`src/rtl/pong_pkg.sv`:
```
// Shared types, default geometry and helpers for the Pong game controller.
package pong_pkg;

  typedef enum logic [1:0] {
    StServe,
    StPlay,
    StPause,
    StOver
  } game_state_e;

  localparam int unsigned H_ACTIVE_DEF     = 640;
  localparam int unsigned V_ACTIVE_DEF     = 480;
  localparam int unsigned BALL_SIZE_DEF    = 8;
  localparam int unsigned PADDLE_H_DEF     = 64;
  localparam int unsigned PADDLE_W_DEF     = 8;
  localparam int unsigned PADDLE_LX_DEF    = 16;
  localparam int unsigned PADDLE_RX_DEF    = 616;
  localparam int unsigned PADDLE_STEP_DEF  = 4;
  localparam int unsigned BALL_STEP_DEF    = 2;
  localparam int unsigned WIN_SCORE_DEF    = 5;
  localparam int unsigned PAUSE_FRAMES_DEF = 60;

  function automatic logic [9:0] centre_pos(input int unsigned span, input int unsigned size);
    return 10'((span - size) / 2);
  endfunction

  localparam logic [9:0] BALL_X0_DEF = centre_pos(H_ACTIVE_DEF, BALL_SIZE_DEF);
  localparam logic [9:0] BALL_Y0_DEF = centre_pos(V_ACTIVE_DEF, BALL_SIZE_DEF);
  localparam logic [9:0] PADDLE_Y0_DEF = centre_pos(V_ACTIVE_DEF, PADDLE_H_DEF);

  // One paddle step; opposing buttons cancel, result clamped to 0..y_max.
  function automatic logic [9:0] paddle_next(input logic [9:0] y, input logic up,
                                             input logic dn, input logic [10:0] step,
                                             input logic [10:0] y_max);
    logic [10:0] ye;
    logic [10:0] res;
    ye  = {1'b0, y};
    res = ye;
    if (up && !dn) begin
      res = (ye < step) ? 11'd0 : ye - step;
    end else if (dn && !up) begin
      res = (ye + step > y_max) ? y_max : ye + step;
    end
    return res[9:0];
  endfunction

endpackage

```
`src/rtl/frame_tick_gen.sv`:
```
// Synchronises the active-low vertical sync and emits a one-cycle tick on its falling edge.
module frame_tick_gen (
  input  logic iVGA_CLK,
  input  logic iRST_n,
  input  logic iVS,
  output logic frame_tick
);

  logic vs_meta_q, vs_sync_q, vs_prev_q;

  // Flops reset high to match idle sync so no spurious tick follows reset.
  always_ff @(posedge iVGA_CLK or negedge iRST_n) begin
    if (!iRST_n) begin
      vs_meta_q <= 1'b1;
      vs_sync_q <= 1'b1;
      vs_prev_q <= 1'b1;
    end else begin
      vs_meta_q <= iVS;
      vs_sync_q <= vs_meta_q;
      vs_prev_q <= vs_sync_q;
    end
  end

  assign frame_tick = vs_prev_q & ~vs_sync_q;

endmodule

```
`src/rtl/pong_game_ctrl.sv`:
```
// Frame-sequenced Pong controller: ball, paddles, score and win state, advanced once per frame.
// Define PONG_AI_EN to have the right paddle track the ball instead of its buttons.
module pong_game_ctrl
  import pong_pkg::*;
#(
  parameter int unsigned H_ACTIVE     = H_ACTIVE_DEF,
  parameter int unsigned V_ACTIVE     = V_ACTIVE_DEF,
  parameter int unsigned BALL_SIZE    = BALL_SIZE_DEF,
  parameter int unsigned PADDLE_H     = PADDLE_H_DEF,
  parameter int unsigned PADDLE_W     = PADDLE_W_DEF,
  parameter int unsigned PADDLE_LX    = PADDLE_LX_DEF,
  parameter int unsigned PADDLE_RX    = PADDLE_RX_DEF,
  parameter int unsigned PADDLE_STEP  = PADDLE_STEP_DEF,
  parameter int unsigned BALL_STEP    = BALL_STEP_DEF,
  parameter int unsigned WIN_SCORE    = WIN_SCORE_DEF,
  parameter int unsigned PAUSE_FRAMES = PAUSE_FRAMES_DEF
) (
  input  logic       iVGA_CLK,
  input  logic       iRST_n,
  input  logic       iVS,
  input  logic       iStart,
  input  logic       iL_up,
  input  logic       iL_dn,
  input  logic       iR_up,
  input  logic       iR_dn,
  output logic [9:0] ball_x,
  output logic [9:0] ball_y,
  output logic [9:0] paddleL_y,
  output logic [9:0] paddleR_y,
  output logic [2:0] scoreL,
  output logic [2:0] scoreR,
  output logic       game_over,
  output logic       left_win,
  output logic       right_win
);

  localparam logic [10:0] BallXMax  = 11'(H_ACTIVE - BALL_SIZE);
  localparam logic [10:0] BallYMax  = 11'(V_ACTIVE - BALL_SIZE);
  localparam logic [10:0] PadYMax   = 11'(V_ACTIVE - PADDLE_H);
  localparam logic [10:0] LeftFace  = 11'(PADDLE_LX + PADDLE_W);
  localparam logic [10:0] RightFace = 11'(PADDLE_RX - BALL_SIZE);
  localparam logic [10:0] BallStep  = 11'(BALL_STEP);
  localparam logic [10:0] PadStep   = 11'(PADDLE_STEP);
  localparam logic [10:0] BallSz    = 11'(BALL_SIZE);
  localparam logic [10:0] PadH      = 11'(PADDLE_H);
  localparam logic [9:0]  BallX0    = centre_pos(H_ACTIVE, BALL_SIZE);
  localparam logic [9:0]  BallY0    = centre_pos(V_ACTIVE, BALL_SIZE);
  localparam logic [9:0]  PadY0     = centre_pos(V_ACTIVE, PADDLE_H);
  localparam int unsigned CntW      = (PAUSE_FRAMES > 1) ? $clog2(PAUSE_FRAMES) : 1;
  localparam logic [CntW-1:0] PauseLast = CntW'(PAUSE_FRAMES - 1);
  localparam logic [2:0]  WinScore  = 3'(WIN_SCORE);

  logic tick;

  frame_tick_gen u_frame_tick (
    .iVGA_CLK  (iVGA_CLK),
    .iRST_n    (iRST_n),
    .iVS       (iVS),
    .frame_tick(tick)
  );

  game_state_e     state_q, state_d;
  logic [9:0]      bx_q, bx_d, by_q, by_d, pl_q, pl_d, pr_q, pr_d;
  logic [2:0]      sl_q, sl_d, sr_q, sr_d;
  logic            dx_q, dx_d, dy_q, dy_d;  // 1 = moving toward larger coordinate
  logic [CntW-1:0] cnt_q, cnt_d;
  logic            win_r_q, win_r_d;

  logic [10:0] bx_ext, by_ext, pl_ext, pr_ext, vy, hx;
  logic        vdy, hdx, overlap_l, overlap_r, point_l, point_r;
  logic        r_up, r_dn;
  logic [2:0]  score_new;

  assign bx_ext = {1'b0, bx_q};
  assign by_ext = {1'b0, by_q};
  assign pl_ext = {1'b0, pl_q};
  assign pr_ext = {1'b0, pr_q};

`ifdef PONG_AI_EN
  logic [10:0] ball_c, pad_c;
  logic        unused_r_btn;
  assign unused_r_btn = iR_up ^ iR_dn;
  assign ball_c = by_ext + (BallSz >> 1);
  assign pad_c  = pr_ext + (PadH >> 1);
  assign r_dn   = ball_c > pad_c + PadStep;
  assign r_up   = ball_c + PadStep < pad_c;
`else
  assign r_up = iR_up;
  assign r_dn = iR_dn;
`endif

  always_ff @(posedge iVGA_CLK or negedge iRST_n) begin
    if (!iRST_n) begin
      state_q <= StServe;
    end else begin
      state_q <= state_d;
    end
  end

  always_ff @(posedge iVGA_CLK or negedge iRST_n) begin
    if (!iRST_n) begin
      bx_q    <= BallX0;
      by_q    <= BallY0;
      pl_q    <= PadY0;
      pr_q    <= PadY0;
      sl_q    <= '0;
      sr_q    <= '0;
      dx_q    <= 1'b1;
      dy_q    <= 1'b1;
      cnt_q   <= '0;
      win_r_q <= 1'b0;
    end else begin
      bx_q    <= bx_d;
      by_q    <= by_d;
      pl_q    <= pl_d;
      pr_q    <= pr_d;
      sl_q    <= sl_d;
      sr_q    <= sr_d;
      dx_q    <= dx_d;
      dy_q    <= dy_d;
      cnt_q   <= cnt_d;
      win_r_q <= win_r_d;
    end
  end

  always_comb begin
    state_d   = state_q;
    bx_d      = bx_q;
    by_d      = by_q;
    pl_d      = pl_q;
    pr_d      = pr_q;
    sl_d      = sl_q;
    sr_d      = sr_q;
    dx_d      = dx_q;
    dy_d      = dy_q;
    cnt_d     = cnt_q;
    win_r_d   = win_r_q;
    score_new = '0;

    vy  = by_ext;
    vdy = dy_q;
    if (!dy_q) begin
      if (by_ext < BallStep) begin
        vy  = '0;
        vdy = 1'b1;
      end else begin
        vy = by_ext - BallStep;
      end
    end else if (by_ext + BallStep > BallYMax) begin
      vy  = BallYMax;
      vdy = 1'b0;
    end else begin
      vy = by_ext + BallStep;
    end

    // Collisions use pre-tick ball and paddle positions.
    overlap_l = (by_ext + BallSz > pl_ext) && (by_ext < pl_ext + PadH);
    overlap_r = (by_ext + BallSz > pr_ext) && (by_ext < pr_ext + PadH);
    hx        = bx_ext;
    hdx       = dx_q;
    point_l   = 1'b0;
    point_r   = 1'b0;
    if (!dx_q) begin
      if (bx_ext <= LeftFace + BallStep && overlap_l) begin
        hx  = LeftFace;
        hdx = 1'b1;
      end else if (bx_ext < BallStep) begin
        point_r = 1'b1;
      end else begin
        hx = bx_ext - BallStep;
      end
    end else begin
      if (bx_ext + BallStep >= RightFace && overlap_r) begin
        hx  = RightFace;
        hdx = 1'b0;
      end else if (bx_ext + BallStep > BallXMax) begin
        point_l = 1'b1;
      end else begin
        hx = bx_ext + BallStep;
      end
    end

    if (tick) begin
      if (state_q != StOver) begin
        pl_d = paddle_next(pl_q, iL_up, iL_dn, PadStep, PadYMax);
        pr_d = paddle_next(pr_q, r_up, r_dn, PadStep, PadYMax);
      end
      unique case (state_q)
        StServe: begin
          if (iStart) state_d = StPlay;
        end
        StPlay: begin
          if (point_l || point_r) begin
            score_new = point_l ? sl_q + 3'd1 : sr_q + 3'd1;
            if (point_l) sl_d = score_new;
            else         sr_d = score_new;
            if (score_new == WinScore) begin
              state_d = StOver;
              win_r_d = point_r;
            end else begin
              state_d = StPause;
              bx_d    = BallX0;
              by_d    = BallY0;
              cnt_d   = '0;
              dx_d    = point_l;  // serve toward the player who lost the point
              dy_d    = vdy;
            end
          end else begin
            bx_d = hx[9:0];
            by_d = vy[9:0];
            dx_d = hdx;
            dy_d = vdy;
          end
        end
        StPause: begin
          if (cnt_q == PauseLast) state_d = StPlay;
          else                    cnt_d   = cnt_q + 1'b1;
        end
        StOver: begin
          if (iStart) begin
            state_d = StServe;
            sl_d    = '0;
            sr_d    = '0;
            bx_d    = BallX0;
            by_d    = BallY0;
          end
        end
      endcase
    end
  end

  always_comb begin
    ball_x    = bx_q;
    ball_y    = by_q;
    paddleL_y = pl_q;
    paddleR_y = pr_q;
    scoreL    = sl_q;
    scoreR    = sr_q;
    game_over = (state_q == StOver);
    left_win  = game_over & ~win_r_q;
    right_win = game_over & win_r_q;
  end

endmodule
```
`config.mk`:
```
export PLATFORM = ihp-sg13g2
export DESIGN_NAME = pong_game_ctrl
export DESIGN_NICKNAME = d
export VERILOG_FILES = /design/src/rtl/pong_pkg.sv /design/src/rtl/frame_tick_gen.sv /design/src/rtl/pong_game_ctrl.sv
export SDC_FILE = /design/constraint.sdc
export NUM_CORES = 1
export LEC_CHECK = 0
export BUFFER_PORTS_ARGS = -buffer_cell sg13g2_buf_2
export CAP_MARGIN = 20
export CORE_ASPECT_RATIO = 1.2
export CORE_MARGIN = 20
export CORE_UTILIZATION = 67
export CTS_BUF_LIST = sg13g2_buf_8
export DETAILED_ROUTE_END_ITERATION = 7
export HOLD_SLACK_MARGIN = 0.1
export PLACE_DENSITY = 0.89
export SETUP_SLACK_MARGIN = 0.5
export SLEW_MARGIN = 25
export SYNTH_ARGS = -nofsm -noshare
export SYNTH_HDL_FRONTEND = slang
export SYNTH_SLANG_ARGS = --single-unit
```
`constraint.sdc`:
```
create_clock -name iVGA_CLK -period 4.1 [get_ports iVGA_CLK]
set_input_delay 0.41 -clock iVGA_CLK [delete_from_list [all_inputs] [get_ports iVGA_CLK]]
set_output_delay 0.41 -clock iVGA_CLK [all_outputs]
set_load 0.01 [all_outputs]
```
== After elaboration in Yosys (flattened, before gate mapping) ==
Cells that the tools add are included.
Operators by class
  muxes and demuxes: 58
  reductions and logical operators: 28
  $mul: 0
  shift operators: 0
  divide/modulo/power cells: 0
  bitwise gates (word level): 5
  add/sub/neg operators: 14
  magnitude comparators: 14
  equal/unequal tests: 18
Operators by type and width (number)
  10-bit two-way mux: 22
  10-bit one-hot mux with 2 select lines: 2
  11-bit by 9-bit greater-than comparator with 1-bit output, second input constant: 3
  10-bit by 2-bit adder with 11-bit output, second input constant: 2
  10-bit by 3-bit adder with 11-bit output, second input constant: 2
  10-bit by 7-bit adder with 11-bit output, second input constant: 2
  11-bit by 10-bit greater-than comparator with 1-bit output: 2
  10-bit by 11-bit < comparator with 1-bit output: 2
  10-bit by 2-bit < comparator with 1-bit output, second input constant: 2
  10-bit by 3-bit < comparator with 1-bit output, second input constant: 2
  2-bit inequality test, second input constant: 10
  5-bit AND reduction: 4
  10-bit by 2-bit subtractor with 10-bit output, second input constant: 2
  10-bit by 3-bit subtractor with 10-bit output, second input constant: 2
  3-bit two-way mux: 6
  6-bit two-way mux: 3
  1-bit two-way mux: 17
  3-bit one-hot mux with 2 select lines: 2
  6-bit one-hot mux with 2 select lines: 1
  10-bit by 4-bit adder with 11-bit output, second input constant: 1
  11-bit by 10-bit greater-or-equal comparator with 1-bit output, second input constant: 1
  11-bit by 10-bit greater-than comparator with 1-bit output, second input constant: 1
  10-bit by 5-bit <= comparator with 1-bit output, second input constant: 1
  5-bit inequality test, second input constant: 2
  other kinds (19): 43
Word-level totals
  latch bits: 0
  output and inout bits: 49
  memory bits (read-only): 0
  memories kept: 0
  bits in registers: 60
  RAM bits: 0

== Longest topological paths before layout ==
Gate-level depths: netlist of the first run.
  depth in word-level cells: 11
  depth in mapped cells: 15

== Hierarchy ==
Synthesis of the first run repeated with hierarchy kept, for this count alone.
Second synthesis, totals
  cell total of the unflattened synthesis: 715
  area total of the unflattened synthesis: 8873.3 µm²
Modules (own cells, without submodules)
  pong_game_ctrl: area an instance 8708.2 µm², cells each 710, instances 1
  frame_tick_gen: area an instance 165.1 µm², cells each 5, instances 1

== Worst setup path after synthesis of the first run ==
No wires, ideal clock.
  path kind: register -> register
  start point: reg by_q[4], in the netlist ball_y[4]
  end point: reg by_q[2], in the netlist ball_y[2]
  data arrival time: 1.848 ns
  required time: 3.971 ns
  buffers on the path: 4
  cell stages (with the launch flop): 15
  path slack: 2.123 ns
  path through: dfrbpq_1 buf_4 nand2b_1 buf_4 nor4_2 mux2_1 a221oi_1 a21oi_1 or2_1 buf_2 a221oi_1 nand2b_2 buf_8 nand4_1 o21ai_1
On the way
  cells in the longest elaborated chain, start to end: 10
  elaborated cells between the ends (all ways): 26
Ends and longest elaborated chain
  start, declared: RTL line pong_game_ctrl.sv:63  | logic [9:0] bx_q, bx_d, by_q, by_d, pl_q, pl_d, pr_q, pr_d;
  start signal, assigned: RTL line pong_game_ctrl.sv:103  | by_q <= BallY0;
  start signal, assigned: RTL line pong_game_ctrl.sv:114  | by_q <= by_d;
  10-bit by 4-bit adder with 11-bit output: RTL line pong_game_ctrl.sv:157, pong_game_ctrl.sv:158
  11-bit by 10-bit greater-than comparator with 1-bit output: RTL line pong_game_ctrl.sv:158  | overlap_r = (by_ext + BallSz > pr_ext) && (by_ext < pr_ext + PadH);
  1-bit logical AND: RTL line pong_game_ctrl.sv:158
  1-bit logical AND: RTL line pong_game_ctrl.sv:173  | if (bx_ext + BallStep >= RightFace && overlap_r) begin
  1-bit two-way mux: RTL line pong_game_ctrl.sv:173
  1-bit two-way mux: RTL line pong_game_ctrl.sv:163  | if (!dx_q) begin
  3-bit two-way mux: RTL line pong_game_ctrl.sv:194  | score_new = point_l ? sl_q + 3'd1 : sr_q + 3'd1;
  3-bit equality test: RTL line pong_game_ctrl.sv:197  | if (score_new == WinScore) begin
  3-bit inequality test (no source line)
  4-bit AND reduction (no source line)
Several ways; a longest one is shown, not always the timed one.
A chain may end at the register's enable or synchronous reset.

== Worst setup path after layout of the first run ==
  start point: reg by_q[4], in the netlist ball_y[4]
  end point: reg bx_q[6], in the netlist ball_x[6]
On the way
  cells in the longest elaborated chain, start to end: 10
  elaborated cells between the ends (all ways): 25
Ends and longest elaborated chain
  10-bit by 4-bit adder with 11-bit output: RTL line pong_game_ctrl.sv:157, pong_game_ctrl.sv:158
  11-bit by 10-bit greater-than comparator with 1-bit output: RTL line pong_game_ctrl.sv:158
  1-bit logical AND: RTL line pong_game_ctrl.sv:158
  1-bit logical AND: RTL line pong_game_ctrl.sv:173
  1-bit two-way mux: RTL line pong_game_ctrl.sv:173
  1-bit two-way mux: RTL line pong_game_ctrl.sv:163
  3-bit two-way mux: RTL line pong_game_ctrl.sv:194
  3-bit equality test: RTL line pong_game_ctrl.sv:197
  3-bit inequality test (no source line)
  6-bit AND reduction (no source line)
  end signal, assigned: RTL line pong_game_ctrl.sv:102  | bx_q <= BallX0;
  end, declared: RTL line pong_game_ctrl.sv:63
Several ways; a longest one is shown, not always the timed one.

==> metrics.txt, run 1 <==
outcome completed; worst setup path start ball_y[4]; Area Growth Syn to Fin 5.260%; Setup crit end kind flip-flop; CTS Buf Count 9; clock tree sinks 54; GPL Wtd Cong 0.5160; WP data arrival 2.79 ns; Final #Nets 749; Reg-to-Reg Start ball_y[4]; FILL cells 624; Metal2 wire length 9339 um; Buffers on Ports 50; sequential standard cell area 2645 um2; TritonCTS clock tree built; Max FO, Critical Path 8; Tmin final 2.725 ns; Metal4 wire len 1599 um; core footprint 12480 um2; DIE AREA 23660 um2; global route total overflow 0; tap cells 0; Synth Cell Area 8658 um2; Max Clock Skew 0.002626 ns; Resize count post-CTS 0; worst hold path type flip-flop to flip-flop; Clock Path Buffers 2; critical setup path kind flip-flop to flip-flop; top-area cell type share of the netlist area 30.56%; Setup TNS 0 ns; GRT Util Overall 10.47%; Design Power 0.002973 W; die height 164.5 um; ys flop type dfrbpq_1; IO Pins 57; Fmax 366.9 MHz; DRT antenna net count 0; final instance area 9114 um2; Final Hold Vio Count 0; drt first pass iters 4; largest net degree at the start of global routing 9; clock root cell buf_8; Max VDD drop 0.003656 V; vias in the first global route 4718; Max Cap Viol 0; count of final max-slew check failures 0; Startpoint Class flip-flop; Worst Reg-to-Reg Cells 14; Static Leak 255.0 nW; CTS Hold Bufs 0; Worst Setup EP ball_x[6]; unrepaired setup endpoints after global routing false; cell taking the most area after synthesis dfrbpq_1; Pwr per Cell Area 326.2 nW/um2; setup bufs post-CTS 0; max-fanout violation count 0; Cells after Synth 695; multi-input logic area 5153 um2; Vias/cell 7.004; Cell variety after synth 38; final critical-path share of the clock period 66.47%; Initial Util 69.36%; n_diodes 0; CTS H-tree depth 3; Setup violations, final 0; Rel. slew slack 86.03%; slew at the pin closest to its max-slew limit 0.3503 ns; reg2reg end ball_x[6]; first-pass GRT wire length 28840 um; placed cell areas 8891 um2; Routed WL 17990 um; most frequent cells in the layout o21ai_1 (87), nor2_1 (64), nand2_1 (56); via count 5190; number of DRC markers in iteration 0 448; flops & latches, synth 54; Ys Warns 1; HPWL after detailed placement 14280 um; clk slew on worst S/H paths 0.03 ns; initial antenna violation count 0; WP data required 4.16 ns; die width 143.8 um; Worst-Skew Late Latency 0.18 ns; most common cell after layout, fill and taps aside o21ai_1; sequential share of the synthesized area 30.56%; # DRC 0; R2R setup slack 1.37 ns; top post-synthesis cells by area dfrbpq_1 (31%), o21ai_1 (9.1%), a21oi_1 (5.8%); Avg Inst Size Synth 12.46 um2; routed length per instance 24.28 um; # rows 32; WL Metal3 7052 um; share of cells above drive strength 1 9.312%
[cell families (layout without fill, tap and decap cells)]
family                 after synthesis  in the layout  share of synthesized area (%)
other                                1              6                        0.08383
multiplexers                        15             15                          3.144
AND/OR/NAND/NOR                    293            293                          29.76
buffers and inverters              111            152                          9.850
AO/OA/AOI/OAI                      206            206                          24.09
XOR/XNOR                            15             15                          2.515
flip-flops                          54             54                          30.56
[per-layer routing]
layer	track usage, %	part of all wire [%]	vias to the layer above
Metal1	-	-	2527
Metal2	29.05	52	2355
Metal3	14.04	39	308
Metal4	0.5730	8.9	0
Metal5	0	0	-
[metrics by stage]
stage               worst slack, ns  instances  util [%]  hold slack (ns)
finish                        1.375        741     73.01           0.1938
global route                  1.226        741     73.01           0.2010
CTS                           1.430        741     73.01           0.1954
detailed placement            1.442        730     71.22           0.1869
global placement              1.557        730     71.22           0.1852
floorplan                     2.123        700         -           0.1836
[flip-flops by register name, indices dropped and copies added (netlist names)]
register                flops
u_frame_tick.vs_prev_q      1
dx_q                        1
u_frame_tick.vs_sync_q      1
ball_x                      9
cnt_q                       6
paddleR_y                   8
u_frame_tick.vs_meta_q      1
paddleL_y                   8
scoreR                      3
scoreL                      3
state_q                     2
dy_q                        1
win_r_q                     1
ball_y                      9
[cell usage after synthesis, types with 2 or more instances]
cell type	n
buf_2	19
xor2_1	5
buf_4	4
a21o_1	18
mux2_1	15
dfrbpq_1	54
a221oi_1	18
and3_1	3
nand2_1	56
nand3b_1	4
nor2_2	2
and2_1	21
nor4_2	2
nand2b_1	34
inv_1	36
a21oi_1	55
nor2b_1	20
o21ai_1	87
nand3_1	29
xnor2_1	10
or2_1	14
and4_1	3
nor4_1	8
nor2_1	64
buf_8	3
a22oi_1	27
nand4_1	13
buf_1	48
nor3_1	14
[cell type report]
cell class                      count  share of cell area (%)
Multi-Input combinational cell    529                   56.54
Sequential cell                    54                   29.03
Timing Repair Buffer              104                   9.277
Clock buffer                        9                   2.329
Inverter                           37                   2.230
Tie cell                            6                  0.4778
Clock inverter                      2                  0.1195
[worst min-delay path by stage]
stage,start,to,slack (ns),cells past startpoint
2_1_floorplan,u_frame_tick.vs_meta_q,u_frame_tick.vs_sync_q,0.18,0
3_3_place_gp,u_frame_tick.vs_meta_q,u_frame_tick.vs_sync_q,0.19,0
3_5_place_dp,u_frame_tick.vs_meta_q,u_frame_tick.vs_sync_q,0.19,0
4_1_cts,u_frame_tick.vs_meta_q,u_frame_tick.vs_sync_q,0.20,0
5_1_grt,u_frame_tick.vs_meta_q,u_frame_tick.vs_sync_q,0.20,0
6_report,u_frame_tick.vs_meta_q,u_frame_tick.vs_sync_q,0.19,0
[power by group]
part	total, W	switching [W]	internal, W
logic	0.00155	0.000941	0.000607
clock network	0.000293	0.000130	0.000163
registers	0.00113	0.000164	0.000968
total	0.00297	0.00123	0.00174
[critical path: stages (launching register included)]
cell and delay (ns):
dfrbpq_1 0.20, buf_1 0.17, nand2b_1 0.16, buf_1 0.17
nor4_2 0.22, mux2_1 0.22, a221oi_1 0.09, a21oi_1 0.15
or2_1 0.21, a221oi_1 0.26, nand2b_2 0.19, buf_1 0.17
buf_1 0.16, and4_1 0.19, nor4_2 0.05
Power figures use the tool's default switching activity.
==> run 2, diff against run 1 <==
Settings changed: ABC_AREA set to 1, CORE_UTILIZATION 67 to 55, PLACE_DENSITY 0.89 to 0.78.
Clock period 4.1 ns to 2.5 ns, I/O delays scaled along.
==> metrics.txt, run 2 <==
top-area cell type share of the netlist area 32.36% (+1.8 points); cell taking the most area after synthesis dfrbpq_1; via count 5057 (-2.6%); Max Cap Viol 0 (unchanged); worst setup path start ball_y[3]; outcome completed; Cell variety after synth 31 (-18%); die width 151.3 um (+5.2%); WP data required 2.56 ns (-1.60 ns); # DRC 0 (unchanged); Startpoint Class flip-flop; critical setup path kind flip-flop to flip-flop; Ys Warns 1 (unchanged); Final #Nets 829 (+11%); n_diodes 0 (unchanged); Clock Path Buffers 2 (unchanged); Synth Cell Area 8176 um2 (-5.6%); global route total overflow 0 (unchanged); Metal4 wire len 1537 um (-3.9%); Fmax 431.7 MHz (+18%); unrepaired setup endpoints after global routing true; WP data arrival 2.37 ns (-0.42 ns); # rows 34 (+6.3%); Hold WS 0.1788 ns (-0.01497 ns); Setup TNS 0 ns (unchanged); DIE AREA 26260 um2 (+11%); Worst-Skew Late Latency 0.18 ns (about the same); share of cells above drive strength 1 17.92% (+8.6 points); routed length per instance 22.01 um (-9.4%); reg2reg end ball_x[2]; IO Pins 57 (unchanged); first-pass GRT wire length 28760 um (-0.28%); Area Growth Syn to Fin 15.16%; ys flop type dfrbpq_1; Initial Util 57.37% (-12 points); clk slew on worst S/H paths 0.03 ns (about the same); Setup violations, final 0 (unchanged); DRT antenna net count 0 (unchanged); sequential share of the synthesized area 32.36% (+1.8 points); TritonCTS clock tree built; Worst Reg-to-Reg Cells 25 (+11); GRT Util Overall 9.071% (-1.4 points); most common cell after layout, fill and taps aside nand2_1; HPWL after detailed placement 13510 um (-5.4%); Worst Setup EP ball_x[2]; GPL Wtd Cong 0.5038 (-2.4%); clock root cell buf_8; Final Hold Vio Count 0 (unchanged); Static Leak 346.7 nW (+36%); vias in the first global route 4680 (-0.81%); Setup crit end kind flip-flop; most frequent cell after synthesis nand2_1; initial antenna violation count 0 (unchanged); die height 173.6 um (+5.5%); Reg-to-Reg Start ball_y[3]; Routed WL 18180 um (+1.0%); count of final max-slew check failures 0 (unchanged); fin cells 826 (+11%); Max Clock Skew 0.004990 ns (+0.002364 ns); CTS H-tree depth 3 (unchanged); worst hold path type input pin to flip-flop; largest net degree at the start of global routing 9 (unchanged); clock tree sinks 54 (unchanged); final critical-path share of the clock period 92.66% (+26 points); R2R setup slack 0.18 ns (-1.19 ns); Metal2 wire length 9291 um (-0.51%); WL Metal3 7350 um (+4.2%); drt first pass iters 5 (+1); Buffers on Ports 50 (unchanged); Rel. slew slack 85.14% (-0.89 points); Tmin final 2.317 ns (-0.4089 ns); most frequent cells in the layout nand2_1 (110), inv_1 (99), nor2_1 (89); CTS Hold Bufs 0 (unchanged); Cells after Synth 700 (+0.72%); Pwr per Cell Area 505.1 nW/um2 (+55%); Avg Inst Size Synth 11.68 um2 (-6.2%); Placed Instances 753 (+3.2%); core footprint 14250 um2 (+14%); Max FO, Critical Path 6 (-2); slew at the pin closest to its max-slew limit 0.3726 ns (+0.02227 ns); most frequent cells after synthesis nand2_1 (129), inv_1 (95), nor2_1 (93); flops & latches, synth 54 (unchanged); max-fanout violation count 0 (unchanged); tap cells 0 (unchanged); number of DRC markers in iteration 0 368 (-18%); Vias/cell 6.122 (-13%); top post-synthesis cells by area dfrbpq_1 (32%), nand2_1 (11%), nor2_1 (8.3%); CTS Buf Count 9 (unchanged); Max VDD drop 0.01095 V (+200%)
-- run 2: final cells by class --
type	instances	area, um2
clock buffers	9	212.3
inverters	97	567.9
flip-flops and latches	54	2653
clock inverters	7	38.10
tie cells	6	43.55
multi-input cells	512	4638
repair buffers	141	1263
fillers	766	4835
-- run 2: cells by family after synthesis --
kind of cell / share of synthesized area [%]
simple gates: 37.22
buf+inv: 12.25
compound gates: 14.18
flops: 32.36
xor+xnor: 3.906
other cells: 0.08877
-- run 2: routing by layer --
metal,vias to the layer above,share of wire [%],GRT usage [%]
Metal1,2521,-,-
Metal2,2278,51,24.10
Metal3,258,40,12.98
Metal4,0,8.5,0.6920
Metal5,-,0,0
-- run 2: report_power, final --
part | total [W] | switching (W) | internal, W
combinational | 0.00239 | 0.00141 | 0.000985
sequential | 0.00186 | 0.000276 | 0.00158
clock | 0.000502 | 0.000227 | 0.000274
total | 0.00476 | 0.00191 | 0.00284
-- run 2: worst min path at each step --
| stage | startpoint | end | slack [ns] | cells past startpoint |
|---|---|---|---|---|
| after floorplan | u_frame_tick.vs_meta_q | u_frame_tick.vs_sync_q | 0.18 | 0 |
| after global placement | u_frame_tick.vs_meta_q | u_frame_tick.vs_sync_q | 0.19 | 0 |
| after detailed placement | u_frame_tick.vs_meta_q | u_frame_tick.vs_sync_q | 0.19 | 0 |
| after CTS | iVS | u_frame_tick.vs_meta_q | 0.17 | 2 |
| after global routing | iVS | u_frame_tick.vs_meta_q | 0.17 | 2 |
| final | iVS | u_frame_tick.vs_meta_q | 0.18 | 2 |
-- run 2: metrics by stage --
| stage | utilization (%) | area (um2) | power, W | worst slack (ns) |
|---|---|---|---|---|
| finish | 66.07 | 9415 | 0.004756 | 0.1834 |
| global route | 66.07 | 9415 | 0.005106 | 0.009294 |
| CTS | 64.57 | 9201 | 0.004649 | 0.3853 |
| detailed placement | 59.60 | 8493 | 0.003990 | 0.03854 |
| global placement | 59.60 | 8493 | 0.003926 | 0.1917 |
| floorplan | - | 8214 | 0.003416 | 0.5301 |
-- run 2: timing repair --
item | CTS | global route
gates resized for setup | 26 | 24
pin swaps | 9 | 9
cloned | 0 | 0
setup buffers | 42 | 15
setup endpoints to repair | 34 | 35
-- run 2: worst max-delay path: stages, from the launching register on --
cell,delay [ns]
dfrbpq_2,0.26
inv_16,0.04
nand2_2,0.05
inv_1,0.06
nor2_1,0.16
nor2_1,0.10
nand2_1,0.05
nand3_1,0.08
nand2_1,0.04
nand2_1,0.05
nand2_1,0.04
nand2_1,0.06
nand2_2,0.04
nand2_2,0.05
nand2_2,0.04
nand3_1,0.18
buf_8,0.14
nand2_2,0.04
nand2_2,0.06
nor2_2,0.09
nand4_1,0.16
buf_1,0.12
nand2_2,0.09
buf_8,0.11
nand2_2,0.06
nand2_2,0.03
